File: src/rtl/rr_arbiter_5_32_pkg.sv
// Shared constants and state encoding for the 32-way round-robin arbiter.
package rr_arbiter_5_32_pkg;

    localparam int NUM_REQ = 32;
    localparam int IDX_W   = 5;

    typedef enum logic {
        IDLE  = 1'b0,
        GRANT = 1'b1
    } state_t;

endpackage

File: src/rtl/rr_arbiter_5_32_if.sv
// Request/grant bundle between requesting agents and the arbiter.
interface rr_arbiter_5_32_if;
    import rr_arbiter_5_32_pkg::*;

    logic [NUM_REQ-1:0] req;
    logic [NUM_REQ-1:0] grant;
    logic [IDX_W-1:0]   grant_idx;
    logic               grant_valid;
    logic               forced_rel;

    modport master (
        output req,
        input  grant,
        input  grant_idx,
        input  grant_valid,
        input  forced_rel
    );

    modport slave (
        input  req,
        output grant,
        output grant_idx,
        output grant_valid,
        output forced_rel
    );

endinterface

File: src/rtl/rr_arbiter_5_32_decoder.sv
// 5-to-32 binary-to-one-hot decoder.
module decoder5_32
    import rr_arbiter_5_32_pkg::*;
(
    input  logic [IDX_W-1:0]   idx,
    output logic [NUM_REQ-1:0] onehot
);

    always_comb begin
        onehot = '0;
        onehot[idx] = 1'b1;
    end

endmodule

File: src/rtl/rr_arbiter_5_32.sv
// Round-robin arbiter: 32 requesters, registered index and one-hot grant,
// grant held until release or MAX_HOLD expiry, one bubble after every release.
module rr_arbiter_5_32
    import rr_arbiter_5_32_pkg::*;
#(
    parameter int MAX_HOLD = 16
) (
    input  logic               clk,
    input  logic               rst,
    rr_arbiter_5_32_if.slave   bus
);

    localparam int HC_W = (MAX_HOLD > 1) ? $clog2(MAX_HOLD) + 1 : 1;

    state_t             state_q, state_d;
    logic [IDX_W-1:0]   idx_q, idx_d;
    logic [IDX_W-1:0]   last_q, last_d;
    logic [NUM_REQ-1:0] grant_q, grant_d;
    logic               valid_q, valid_d;
    logic               frel_q, frel_d;
    logic [HC_W-1:0]    hold_q, hold_d;

    logic [IDX_W-1:0]   win_idx;
    logic               win_found;
    logic [NUM_REQ-1:0] win_onehot;
    logic               hold_exp;

    // Rotating priority: the requester just after the last winner is highest.
    always_comb begin
        win_idx   = '0;
        win_found = 1'b0;
        for (int i = 1; i <= NUM_REQ; i++) begin
            if (!win_found && bus.req[last_q + IDX_W'(i)]) begin
                win_idx   = last_q + IDX_W'(i);
                win_found = 1'b1;
            end
        end
    end

    decoder5_32 u_dec (
        .idx    (win_idx),
        .onehot (win_onehot)
    );

    assign hold_exp = (MAX_HOLD != 0) &&
                      (hold_q == HC_W'(MAX_HOLD - 1));

    always_comb begin
        state_d = state_q;
        idx_d   = idx_q;
        last_d  = last_q;
        grant_d = grant_q;
        valid_d = valid_q;
        frel_d  = 1'b0;
        hold_d  = hold_q;
        unique case (state_q)
            IDLE: begin
                if (win_found) begin
                    state_d = GRANT;
                    idx_d   = win_idx;
                    last_d  = win_idx;
                    grant_d = win_onehot;
                    valid_d = 1'b1;
                    hold_d  = '0;
                end else begin
                    idx_d   = '0;
                    grant_d = '0;
                    valid_d = 1'b0;
                end
            end
            GRANT: begin
                if (!bus.req[idx_q] || hold_exp) begin
                    state_d = IDLE;
                    idx_d   = '0;
                    grant_d = '0;
                    valid_d = 1'b0;
                    frel_d  = bus.req[idx_q];
                end else begin
                    hold_d = hold_q + 1'b1;
                end
            end
            default: begin
                state_d = IDLE;
                idx_d   = '0;
                grant_d = '0;
                valid_d = 1'b0;
            end
        endcase
    end

    always_ff @(posedge clk) begin
        if (rst) begin
            state_q <= IDLE;
            idx_q   <= '0;
            last_q  <= '1;
            grant_q <= '0;
            valid_q <= 1'b0;
            frel_q  <= 1'b0;
            hold_q  <= '0;
        end else begin
            state_q <= state_d;
            idx_q   <= idx_d;
            last_q  <= last_d;
            grant_q <= grant_d;
            valid_q <= valid_d;
            frel_q  <= frel_d;
            hold_q  <= hold_d;
        end
    end

    assign bus.grant       = grant_q;
    assign bus.grant_idx   = idx_q;
    assign bus.grant_valid = valid_q;
    assign bus.forced_rel  = frel_q;

endmodule

File: src/flat_wrapper.sv
// flat-port wrapper written by rule: the top's interface ports become plain ports
module rr_arbiter_5_32_flat import rr_arbiter_5_32_pkg::*;
#(
    parameter int MAX_HOLD = 16
)
  (clk, rst, bus_req, bus_grant, bus_grant_idx, bus_grant_valid, bus_forced_rel);
  rr_arbiter_5_32_if bus_i ();
  input  logic clk;
  input  logic rst;
  input wire logic [$bits(bus_i.req)-1:0] bus_req;
  output wire logic [$bits(bus_i.grant)-1:0] bus_grant;
  output wire logic [$bits(bus_i.grant_idx)-1:0] bus_grant_idx;
  output wire logic [$bits(bus_i.grant_valid)-1:0] bus_grant_valid;
  output wire logic [$bits(bus_i.forced_rel)-1:0] bus_forced_rel;
  assign bus_i.req = bus_req;
  assign bus_grant = bus_i.grant;
  assign bus_grant_idx = bus_i.grant_idx;
  assign bus_grant_valid = bus_i.grant_valid;
  assign bus_forced_rel = bus_i.forced_rel;
  rr_arbiter_5_32 #(.MAX_HOLD(MAX_HOLD)) u_core (.clk(clk), .rst(rst), .bus(bus_i));
endmodule
File: config.mk
export PLATFORM = ihp-sg13g2
export DESIGN_NAME = rr_arbiter_5_32_flat
export DESIGN_NICKNAME = d
export VERILOG_FILES = /design/src/rtl/rr_arbiter_5_32_pkg.sv /design/src/rtl/rr_arbiter_5_32_if.sv /design/src/rtl/rr_arbiter_5_32_decoder.sv /design/src/rtl/rr_arbiter_5_32.sv /design/src/flat_wrapper.sv
export SDC_FILE = /design/constraint.sdc
export NUM_CORES = 1
export LEC_CHECK = 0
export BUFFER_PORTS_ARGS = -buffer_cell sg13g2_buf_2
export CAP_MARGIN = 25
export CORE_MARGIN = 18
export CORE_UTILIZATION = 59
export CTS_CLUSTER_DIAMETER = 50
export CTS_CLUSTER_SIZE = 6
export DETAILED_ROUTE_END_ITERATION = 7
export GPL_TIMING_DRIVEN = 0
export PLACE_DENSITY_LB_ADDON = 0.2
export RECOVER_POWER = 25
export SYNTH_ARGS = -nofsm -noshare
export SYNTH_HDL_FRONTEND = slang
export SYNTH_SLANG_ARGS = --single-unit
File: constraint.sdc
create_clock -name clk -period 3 [get_ports clk]
set_clock_uncertainty 0.05 [all_clocks]
set_input_delay 0.3 -clock clk [delete_from_list [all_inputs] [get_ports clk]]
set_output_delay 0.3 -clock clk [all_outputs]
set_load 0.01 [all_outputs]
==> results.json, run 1 <==
{
  "status": "finished, violations left",
  "violations": "negative setup slack",
  "slew_violations": 0,
  "final_util_pct": 76.17,
  "cts_sinks": 50,
  "firstDrtPassIters": 5,
  "start_util_pct": 60.23,
  "yosysWarnings": 1,
  "h-tree-depth": 3,
  "clkTransAtPathRegs_ns": 0.03,
  "gp_congestion": 0.6150,
  "numPortBuffers": 39,
  "via_per_inst": 7.689,
  "finalCriticalPeriod_ns": 3.416,
  "period_share_pct": 113.9,
  "r2r-start": "u_core.last_q[1]$_SDFFE_PP1P_",
  "std_cell_rows": 45,
  "nets": 1715,
  "yosys-top-cells-area": "mux4_1 (17%), dfrbpq_1 (14%), mux2_1 (12%)",
  "drive_above_1_share_pct": 21.25,
  "hold_viol": 0,
  "worstPathMaxFanout": 8,
  "clock.fmax_mhz": 292.8,
  "cts_tree": "built",
  "rsz0062_at_grt": "true",
  "drc_errors": 0,
  "synth_top_area_share_pct": 16.84,
  "clock_path_buffers": 2,
  "synth_area_um2": 17650,
  "die_y_um": 209.0,
  "area_growth_pct": 26.47,
  "grt_pass1_vias": 11842,
  "antenna_found_initial": 0,
  "dieArea_um2": 43670,
  "worstPathArrival_ns": 3.40,
  "slew-limit-headroom_pct": 84.92,
  "nWellTaps": 0,
  "cts_buffers": 9,
  "crit_start": "u_core.last_q[1]$_SDFFE_PP1P_",
  "synth_top_cell_by_area": "mux4_1",
  "wl_per_cell_um": 38.36,
  "fp.coreArea_um2": 29310,
  "max_cap_viol_count": 0,
  "synth.distinct_cells": 35,
  "clock_latency_ns": 0.17,
  "tightest_slew_ns": 0.3780,
  "hpwl_mm": 47.29,
  "grt_usage_pct": 18.35,
  "final_common_cell": "buf_1",
  "grt_first_pass_wirelength_mm": 91.01,
  "drv_fanout": 0,
  "synth_ff_type": "dfrbpq_1",
  "worst_slack_ns": -0.4157,
  "drt-initial-drc-count": 1937,
  "syn_inst": 1303,
  "hold_class": "reg2reg",
  "yosysSeqAreaShare_pct": 13.88,
  "worstSetupStartpointType": "flip-flop",
  "crit_type": "reg2reg",
  "grt-ovfl-total": 0,
  "setup_viol": 47,
  "root_buffer": "buf_8",
  "boundaryPins": 73,
  "worst_hold_startpoint": "u_core.hold_q[4]$_SDFFE_PP0P_",
  "cp.required_ns": 2.99,
  "layout_common_cells": "buf_1 (278), buf_2 (131), nand2_1 (120)",
  "end_kind": "flip-flop",
  "ant_nets": 0,
  "hold_buffers": 0,
  "syn_avg_cell_area_um2": 13.55,
  "grt_max_degree": 9,
  "wl_mm": 64.64,
  "synth-seq-cells": 50,
  "n_antenna_cell": 0,
  "die_w_um": 209.0,
  "vias": 12956
}
-- critical path, stage by stage (launching register included) --
cell and delay [ns]:
dfrbpq_2 0.20, buf_16 0.09, buf_16 0.07, buf_16 0.07, buf_16 0.07, buf_16 0.08
buf_16 0.07, buf_16 0.07, buf_2 0.09, buf_16 0.08, buf_16 0.08, inv_8 0.03
buf_16 0.07, mux4_1 0.25, mux2_1 0.16, mux4_1 0.29, nand3b_1 0.10, buf_1 0.09
nor2_1 0.03, a22oi_1 0.09, nand4_1 0.17, a221oi_1 0.36, buf_4 0.22, buf_8 0.08
nand3_1 0.11, buf_8 0.12, o21ai_1 0.09
-- registers in the layout, indices dropped and copies added, names as in the netlist --
register / cells
u_core.bus.forced_rel: 1
u_core.last_q: 5
u_core.bus.grant: 32
u_core.hold_q: 5
u_core.bus.grant_valid: 1
u_core.bus.grant_idx: 5
u_core.state_q: 1
-- worst paths after layout --
kind	end	slack (ns)	cells past startpoint
worst min-delay path	u_core.bus.forced_rel$_SDFF_PP0_	0.23	1
worst max-delay path	u_core.bus.grant[1]$_SDFFE_PP0P_	-0.42	26
worst min register to register	u_core.bus.forced_rel$_SDFF_PP0_	0.23	1
worst max register to register	u_core.bus.grant[1]$_SDFFE_PP0P_	-0.42	26
-- layout make-up --
type | instances | area, um2
buffer | 194 | 2241
tie | 50 | 362.9
clock inverter | 6 | 32.66
sequential | 50 | 2453
inverter | 48 | 279.4
timing repair buffer | 346 | 3772
multi-input combinational | 982 | 12970
clock buffer | 9 | 212.3
fill | 1249 | 6984
-- timing repair --
| item | CTS | global route |
|---|---|---|
| endpoints found under the setup margin | 49 | 49 |
| gates cloned | 0 | 0 |
| pin swaps | 87 | 47 |
| resized for setup | 261 | 44 |
| setup buffers | 168 | 61 |
-- cell usage after synthesis, types with 21 or more instances --
| cell | n |
|---|---|
| o21ai_1 | 107 |
| nand4_1 | 27 |
| buf_4 | 28 |
| dfrbpq_1 | 50 |
| nor3_1 | 50 |
| a22oi_1 | 31 |
| a221oi_1 | 28 |
| nor4_1 | 22 |
| and2_1 | 27 |
| nand2_1 | 134 |
| inv_1 | 48 |
| buf_2 | 71 |
| nand3_1 | 41 |
| mux4_1 | 78 |
| nor2_1 | 76 |
| a21oi_1 | 84 |
| xnor2_1 | 21 |
| mux2_1 | 119 |
| nor2b_1 | 22 |
| buf_1 | 105 |
-- metal layers --
| metal | routed length, um | GRT usage [%] | share of wire [%] | up-vias |
|---|---|---|---|---|
| Metal1 | - | - | - | 5488 |
| Metal2 | 24190 | 41.89 | 37 | 5733 |
| Metal3 | 25580 | 26.94 | 40 | 1579 |
| Metal4 | 13660 | 7.015 | 21 | 156 |
| Metal5 | 1213 | 0.07069 | 1.9 | - |
-- cell families (layout without fill, tap and decap cells) --
logic type	Yosys count	count (layout)	synth area share (%)
other cells	1	50	0.04111
flops	50	50	13.88
mux	197	197	29.07
xor+xnor	21	21	1.727
buf+inv	270	603	14.52
compound gates	264	264	15.03
simple gates	500	500	25.74
-- metrics by stage --
stage,std cells,TNS [ns],instance area [um2],worst slack [ns],hold slack [ns]
after floorplan,1352,0,18010,0.1728,0.2029
after global placement,1391,-21.42,18360,-0.6045,0.2197
after detailed placement,1479,-93.14,19000,-2.099,0.2175
after CTS,1634,-6.866,21770,-0.2192,0.2263
after global routing,1685,-20.62,22330,-0.5429,0.2446
final,1685,-15.03,22330,-0.4157,0.2305
Power of run 1 is left out: the tool's default activity adds up to more than one toggle a clock period on the data nets, which glitch-free logic cannot reach.
==> run 2: changes to the inputs <==
--- a/config.mk
+++ b/config.mk
@@ -15,6 +15,7 @@
 export GPL_TIMING_DRIVEN = 0
 export PLACE_DENSITY_LB_ADDON = 0.2
 export RECOVER_POWER = 25
+export SKIP_LAST_GASP = 1
 export SYNTH_ARGS = -nofsm -noshare
 export SYNTH_HDL_FRONTEND = slang
 export SYNTH_SLANG_ARGS = --single-unit
==> results.json, run 2 (synthesis gave the netlist of run 1 again) <==
{
  "status": "finished, violations left",
  "violations": "negative setup slack",
  "whs_endpoint": "u_core.bus.forced_rel$_SDFF_PP0_",
  "grt-ovfl-total": 0,
  "cp.required_ns": 2.99,
  "fp.coreArea_um2": 29310,
  "antenna_found_initial": 0,
  "worst_hold_startpoint": "u_core.hold_q[4]$_SDFFE_PP0P_",
  "hold_viol": 0,
  "gp_congestion": 0.6150,
  "clkTransAtPathRegs_ns": 0.03,
  "period_share_pct": 113.7,
  "worst_slack_ns": -0.4123,
  "cpMaxStageDelayCell": "a221oi_1",
  "ant_nets": 0,
  "cts_sinks": 50,
  "drive_above_1_share_pct": 21.19,
  "firstDrtPassIters": 6,
  "hpwl_mm": 47.29,
  "r2r-start": "u_core.last_q[1]$_SDFFE_PP1P_",
  "die_y_um": 209.0,
  "reg2reg_to": "u_core.bus.grant[1]$_SDFFE_PP0P_",
  "grt_max_degree": 9,
  "nWellTaps": 0,
  "dieArea_um2": 43670,
  "drc_errors": 0,
  "clock.fmax_mhz": 293.1,
  "start_util_pct": 60.23,
  "tightest_slew_ns": 0.3788,
  "clock_latency_ns": 0.18,
  "largest_register_ffs": 32,
  "rsz0062_at_grt": "true",
  "n_fill_cell": 1249,
  "cts_buffers": 9,
  "slew_violations": 0,
  "rrSetupSlack_ns": -0.41,
  "std_cell_rows": 45,
  "cpPeakStageDelay_ns": 0.35,
  "boundaryPins": 73,
  "final_common_cell": "buf_1",
  "finalCriticalPeriod_ns": 3.412,
  "grt_first_pass_wirelength_mm": 91.01,
  "grt_usage_pct": 18.35,
  "root_buffer": "buf_8",
  "crit_type": "reg2reg",
  "clock_path_buffers": 2,
  "end_kind": "flip-flop",
  "die_w_um": 209.0,
  "worstPathArrival_ns": 3.40,
  "hold_class": "reg2reg",
  "h-tree-depth": 3,
  "cts_tree": "built",
  "worst_path_most_repeated_cell": "buf_16",
  "n_antenna_cell": 0,
  "holdPathStages": 1,
  "setup_viol": 47,
  "worstSetupStartpointType": "flip-flop",
  "nets": 1715,
  "crit_start": "u_core.last_q[1]$_SDFFE_PP1P_",
  "max_cap_viol_count": 0,
  "timing.hold.ws_ns": 0.2315,
  "slew-limit-headroom_pct": 84.89,
  "grt_pass1_vias": 11842,
  "area_growth_pct": 26.46,
  "layout_common_cells": "buf_1 (279), buf_2 (130), nand2_1 (120)",
  "r2r_cells": 26,
  "drv_fanout": 0,
  "drt-initial-drc-count": 2024,
  "via_per_inst": 7.705,
  "wl_mm": 64.68,
  "hold_buffers": 0,
  "wl_per_cell_um": 38.38,
  "worstPathMaxFanout": 8,
  "vias": 12983,
  "numPortBuffers": 39
}
-- run 2: changes by cell type in the layout (fill, tap and decap cells not counted) --
cell	change
buf_2	-1
buf_1	+1
-- run 2: layer usage --
| metal | part of all wire [%] | wire (um) | vias to the layer above | GRT usage, % |
|---|---|---|---|---|
| Metal4 | 21 | 13450 | 140 | 7.015 |
| Metal2 | 38 | 24330 | 5786 | 41.89 |
| Metal5 | 1.7 | 1097 | - | 0.07069 |
| Metal3 | 40 | 25800 | 1566 | 26.94 |
| Metal1 | - | - | 5491 | - |
-- run 2: timing repair --
item / CTS / global route
pin swaps: 87 / 52
setup buffers: 168 / 61
gates resized for setup: 259 / 45
endpoints found under the setup margin: 49 / 49
-- run 2: critical path, delay by kind of cell, from the launching register on --
kind / cells / cell delay [ns]
mux: 3 / 0.71
flops: 1 / 0.20
simple gates: 4 / 0.40
compound gates: 3 / 0.53
buf+inv: 16 / 1.38
-- run 2: cell type report --
| class | count | area (um2) | share of cell area [%] |
|---|---|---|---|
| Buffer | 194 | 2241 | 10.04 |
| Clock buffer | 9 | 212.3 | 0.9508 |
| Clock inverter | 6 | 32.66 | 0.1463 |
| Inverter | 48 | 279.4 | 1.252 |
| Multi-Input combinational cell | 982 | 12970 | 58.11 |
| Sequential cell | 50 | 2453 | 10.99 |
| Tie cell | 50 | 362.9 | 1.625 |
| Timing Repair Buffer | 346 | 3770 | 16.89 |
-- run 2: per-stage QoR --
step                      util, %  std cells  setup TNS (ns)  instance area [um2]  setup WS, ns
final                       76.17       1685          -14.64                22330       -0.4123
after CTS                   74.25       1634          -6.910                21760       -0.2192
after floorplan                 -       1352               0                18010        0.1728
after detailed placement    64.83       1479          -93.14                19000        -2.099
after global placement      62.65       1391          -21.42                18360       -0.6045
after global routing        76.17       1685          -20.57                22330       -0.5429
-- run 2: worst max path at each step --
stage                                                    to  slack [ns]  cells after the start
after floorplan           u_core.bus.grant[11]$_SDFFE_PP0P_        0.17                     22
after global placement    u_core.bus.grant[27]$_SDFFE_PP0P_       -0.60                     20
after detailed placement   u_core.bus.grant[3]$_SDFFE_PP0P_       -2.10                     30
after CTS                  u_core.bus.grant[2]$_SDFFE_PP0P_       -0.22                     29
after global routing      u_core.bus.grant[18]$_SDFFE_PP0P_       -0.54                     22
final                      u_core.bus.grant[1]$_SDFFE_PP0P_       -0.41                     26
Power of run 2 is left out for the same reason.
==> run 3: changes to the inputs <==
--- a/config.mk
+++ b/config.mk
@@ -15,6 +15,7 @@
 export GPL_TIMING_DRIVEN = 0
 export PLACE_DENSITY_LB_ADDON = 0.2
 export RECOVER_POWER = 25
+export SETUP_SLACK_MARGIN = 0.3
 export SKIP_LAST_GASP = 1
 export SYNTH_ARGS = -nofsm -noshare
 export SYNTH_HDL_FRONTEND = slang
==> results.json, run 3 (synthesis gave the netlist of run 1 again) <==
{
  "max_cap_viol_count": 0,
  "drive_above_1_share_pct": 21.95,
  "root_buffer": "buf_8",
  "largest_register_ffs": 32,
  "setup_viol": 48,
  "wl_mm": 64.76,
  "vias": 12963,
  "place_area_um2": 19030,
  "wl_per_cell_um": 39.06,
  "hold_viol": 0,
  "hold_class": "reg2reg",
  "finalCriticalPeriod_ns": 3.505,
  "dieArea_um2": 43670,
  "std_cell_rows": 45,
  "worstPathArrival_ns": 3.49,
  "drc_errors": 0,
  "slew-limit-headroom_pct": 85.38,
  "clock_latency_ns": 0.17,
  "numPortBuffers": 39,
  "n_antenna_cell": 0,
  "cp.required_ns": 2.99,
  "grt_max_degree": 9,
  "area_growth_pct": 26.73,
  "period_share_pct": 116.8,
  "rsz0062_at_grt": "true",
  "die_w_um": 209.0,
  "clkTransAtPathRegs_ns": 0.03,
  "grt_usage_pct": 17.92,
  "cts_sinks": 50,
  "slew_violations": 0,
  "final_common_cell": "buf_1",
  "critPathTopFamily": "buffers and inverters",
  "gp_congestion": 0.6238,
  "grt-ovfl-total": 0,
  "worstSetupStartpointType": "flip-flop",
  "cpMaxStageDelayCell": "mux2_1",
  "clock.fmax_mhz": 285.3,
  "n_fill_cell": 1248,
  "violations": "negative setup slack",
  "cts_buffers": 9,
  "crit_chain": "buf_16 -> buf_16 -> buf_16 -> buf_16 -> buf_1 -> mux2_1 -> mux2_1 -> buf_2 -> mux2_2 -> mux4_1 -> buf_2 -> buf_1 -> nor4_2 -> buf_1 -> nand2_1 -> nor4_2 -> or4_1 -> a221oi_1 -> buf_4 -> or2_1 -> buf_8 -> nand3b_1 -> buf_8 -> o21ai_1",
  "firstDrtPassIters": 5,
  "worstPathMaxFanout": 8,
  "grt_first_pass_wirelength_mm": 89.00,
  "status": "finished, violations left",
  "boundaryPins": 73,
  "drv_fanout": 0,
  "tightest_slew_ns": 0.3665,
  "postLayoutCellArea_um2": 22370,
  "hpwl_mm": 46.97,
  "h-tree-depth": 3,
  "via_per_inst": 7.818,
  "nWellTaps": 0,
  "start_util_pct": 60.23,
  "grt_pass1_vias": 11579,
  "crit_type": "reg2reg",
  "fp.coreArea_um2": 29310,
  "worst_slack_ns": -0.5047,
  "die_y_um": 209.0,
  "rrSetupSlack_ns": -0.50,
  "end_kind": "flip-flop",
  "cts_tree": "built",
  "worst_path_most_repeated_cell": "buf_16",
  "layout_common_cells": "buf_1 (234), buf_2 (139), nand2_1 (121)",
  "drt-initial-drc-count": 1901,
  "antenna_found_initial": 0,
  "ant_nets": 0,
  "nets": 1688,
  "clock_path_buffers": 2,
  "crit_buf_inv": 12,
  "cpPeakStageDelay_ns": 0.23
}
==> run 3: worst paths after layout <==
path	start	to	depth (start not counted)
hold / removal	u_core.hold_q[4]$_SDFFE_PP0P_	u_core.bus.forced_rel$_SDFF_PP0_	1
setup reg to reg	u_core.last_q[1]$_SDFFE_PP1P_	u_core.bus.grant[11]$_SDFFE_PP0P_	24
hold reg to reg	u_core.hold_q[4]$_SDFFE_PP0P_	u_core.bus.forced_rel$_SDFF_PP0_	1
setup / recovery	u_core.last_q[1]$_SDFFE_PP1P_	u_core.bus.grant[11]$_SDFFE_PP0P_	24
==> run 3: area by class of cell <==
cell class	instances	area [um2]	area share, %
multi-input combinational	982	12960	57.92
timing repair buffer	291	3300	14.75
buffer	222	2774	12.40
sequential	50	2451	10.96
tie	50	362.9	1.622
inverter	48	281.2	1.257
clock buffer	9	212.3	0.9488
clock inverter	6	32.66	0.1460
==> run 3: per-stage QoR <==
stage                     instances  utilization [%]  setup TNS [ns]  hold WS, ns  setup WS, ns
after floorplan                1352                -               0       0.2029        0.2668
after global placement         1391            62.75          -21.17       0.2194       -0.5911
after detailed placement       1479            64.93          -90.98       0.2181        -2.065
after CTS                      1611            73.80          -11.56       0.2266       -0.4030
after global routing           1658            76.33          -23.43       0.2409       -0.6503
final                          1658            76.33          -16.65       0.2260       -0.5047
==> run 3: what timing repair did <==
item | in CTS | in global routing
setup buffers | 117 | 47
hold buffers | 0 | 0
setup endpoints to repair | 49 | 49
gates cloned | 0 | 0
resized for setup | 264 | 52
pin swaps | 73 | 29
==> run 3: routing by layer <==
metal	track usage (%)	vias to the layer above	part of all wire, %	wire length [um]
Metal1	-	5447	-	-
Metal2	40.67	5739	37	24100
Metal3	26.58	1573	40	25590
Metal4	6.262	204	21	13350
Metal5	0.4477	-	2.7	1718
Power of run 3 is left out for the same reason.
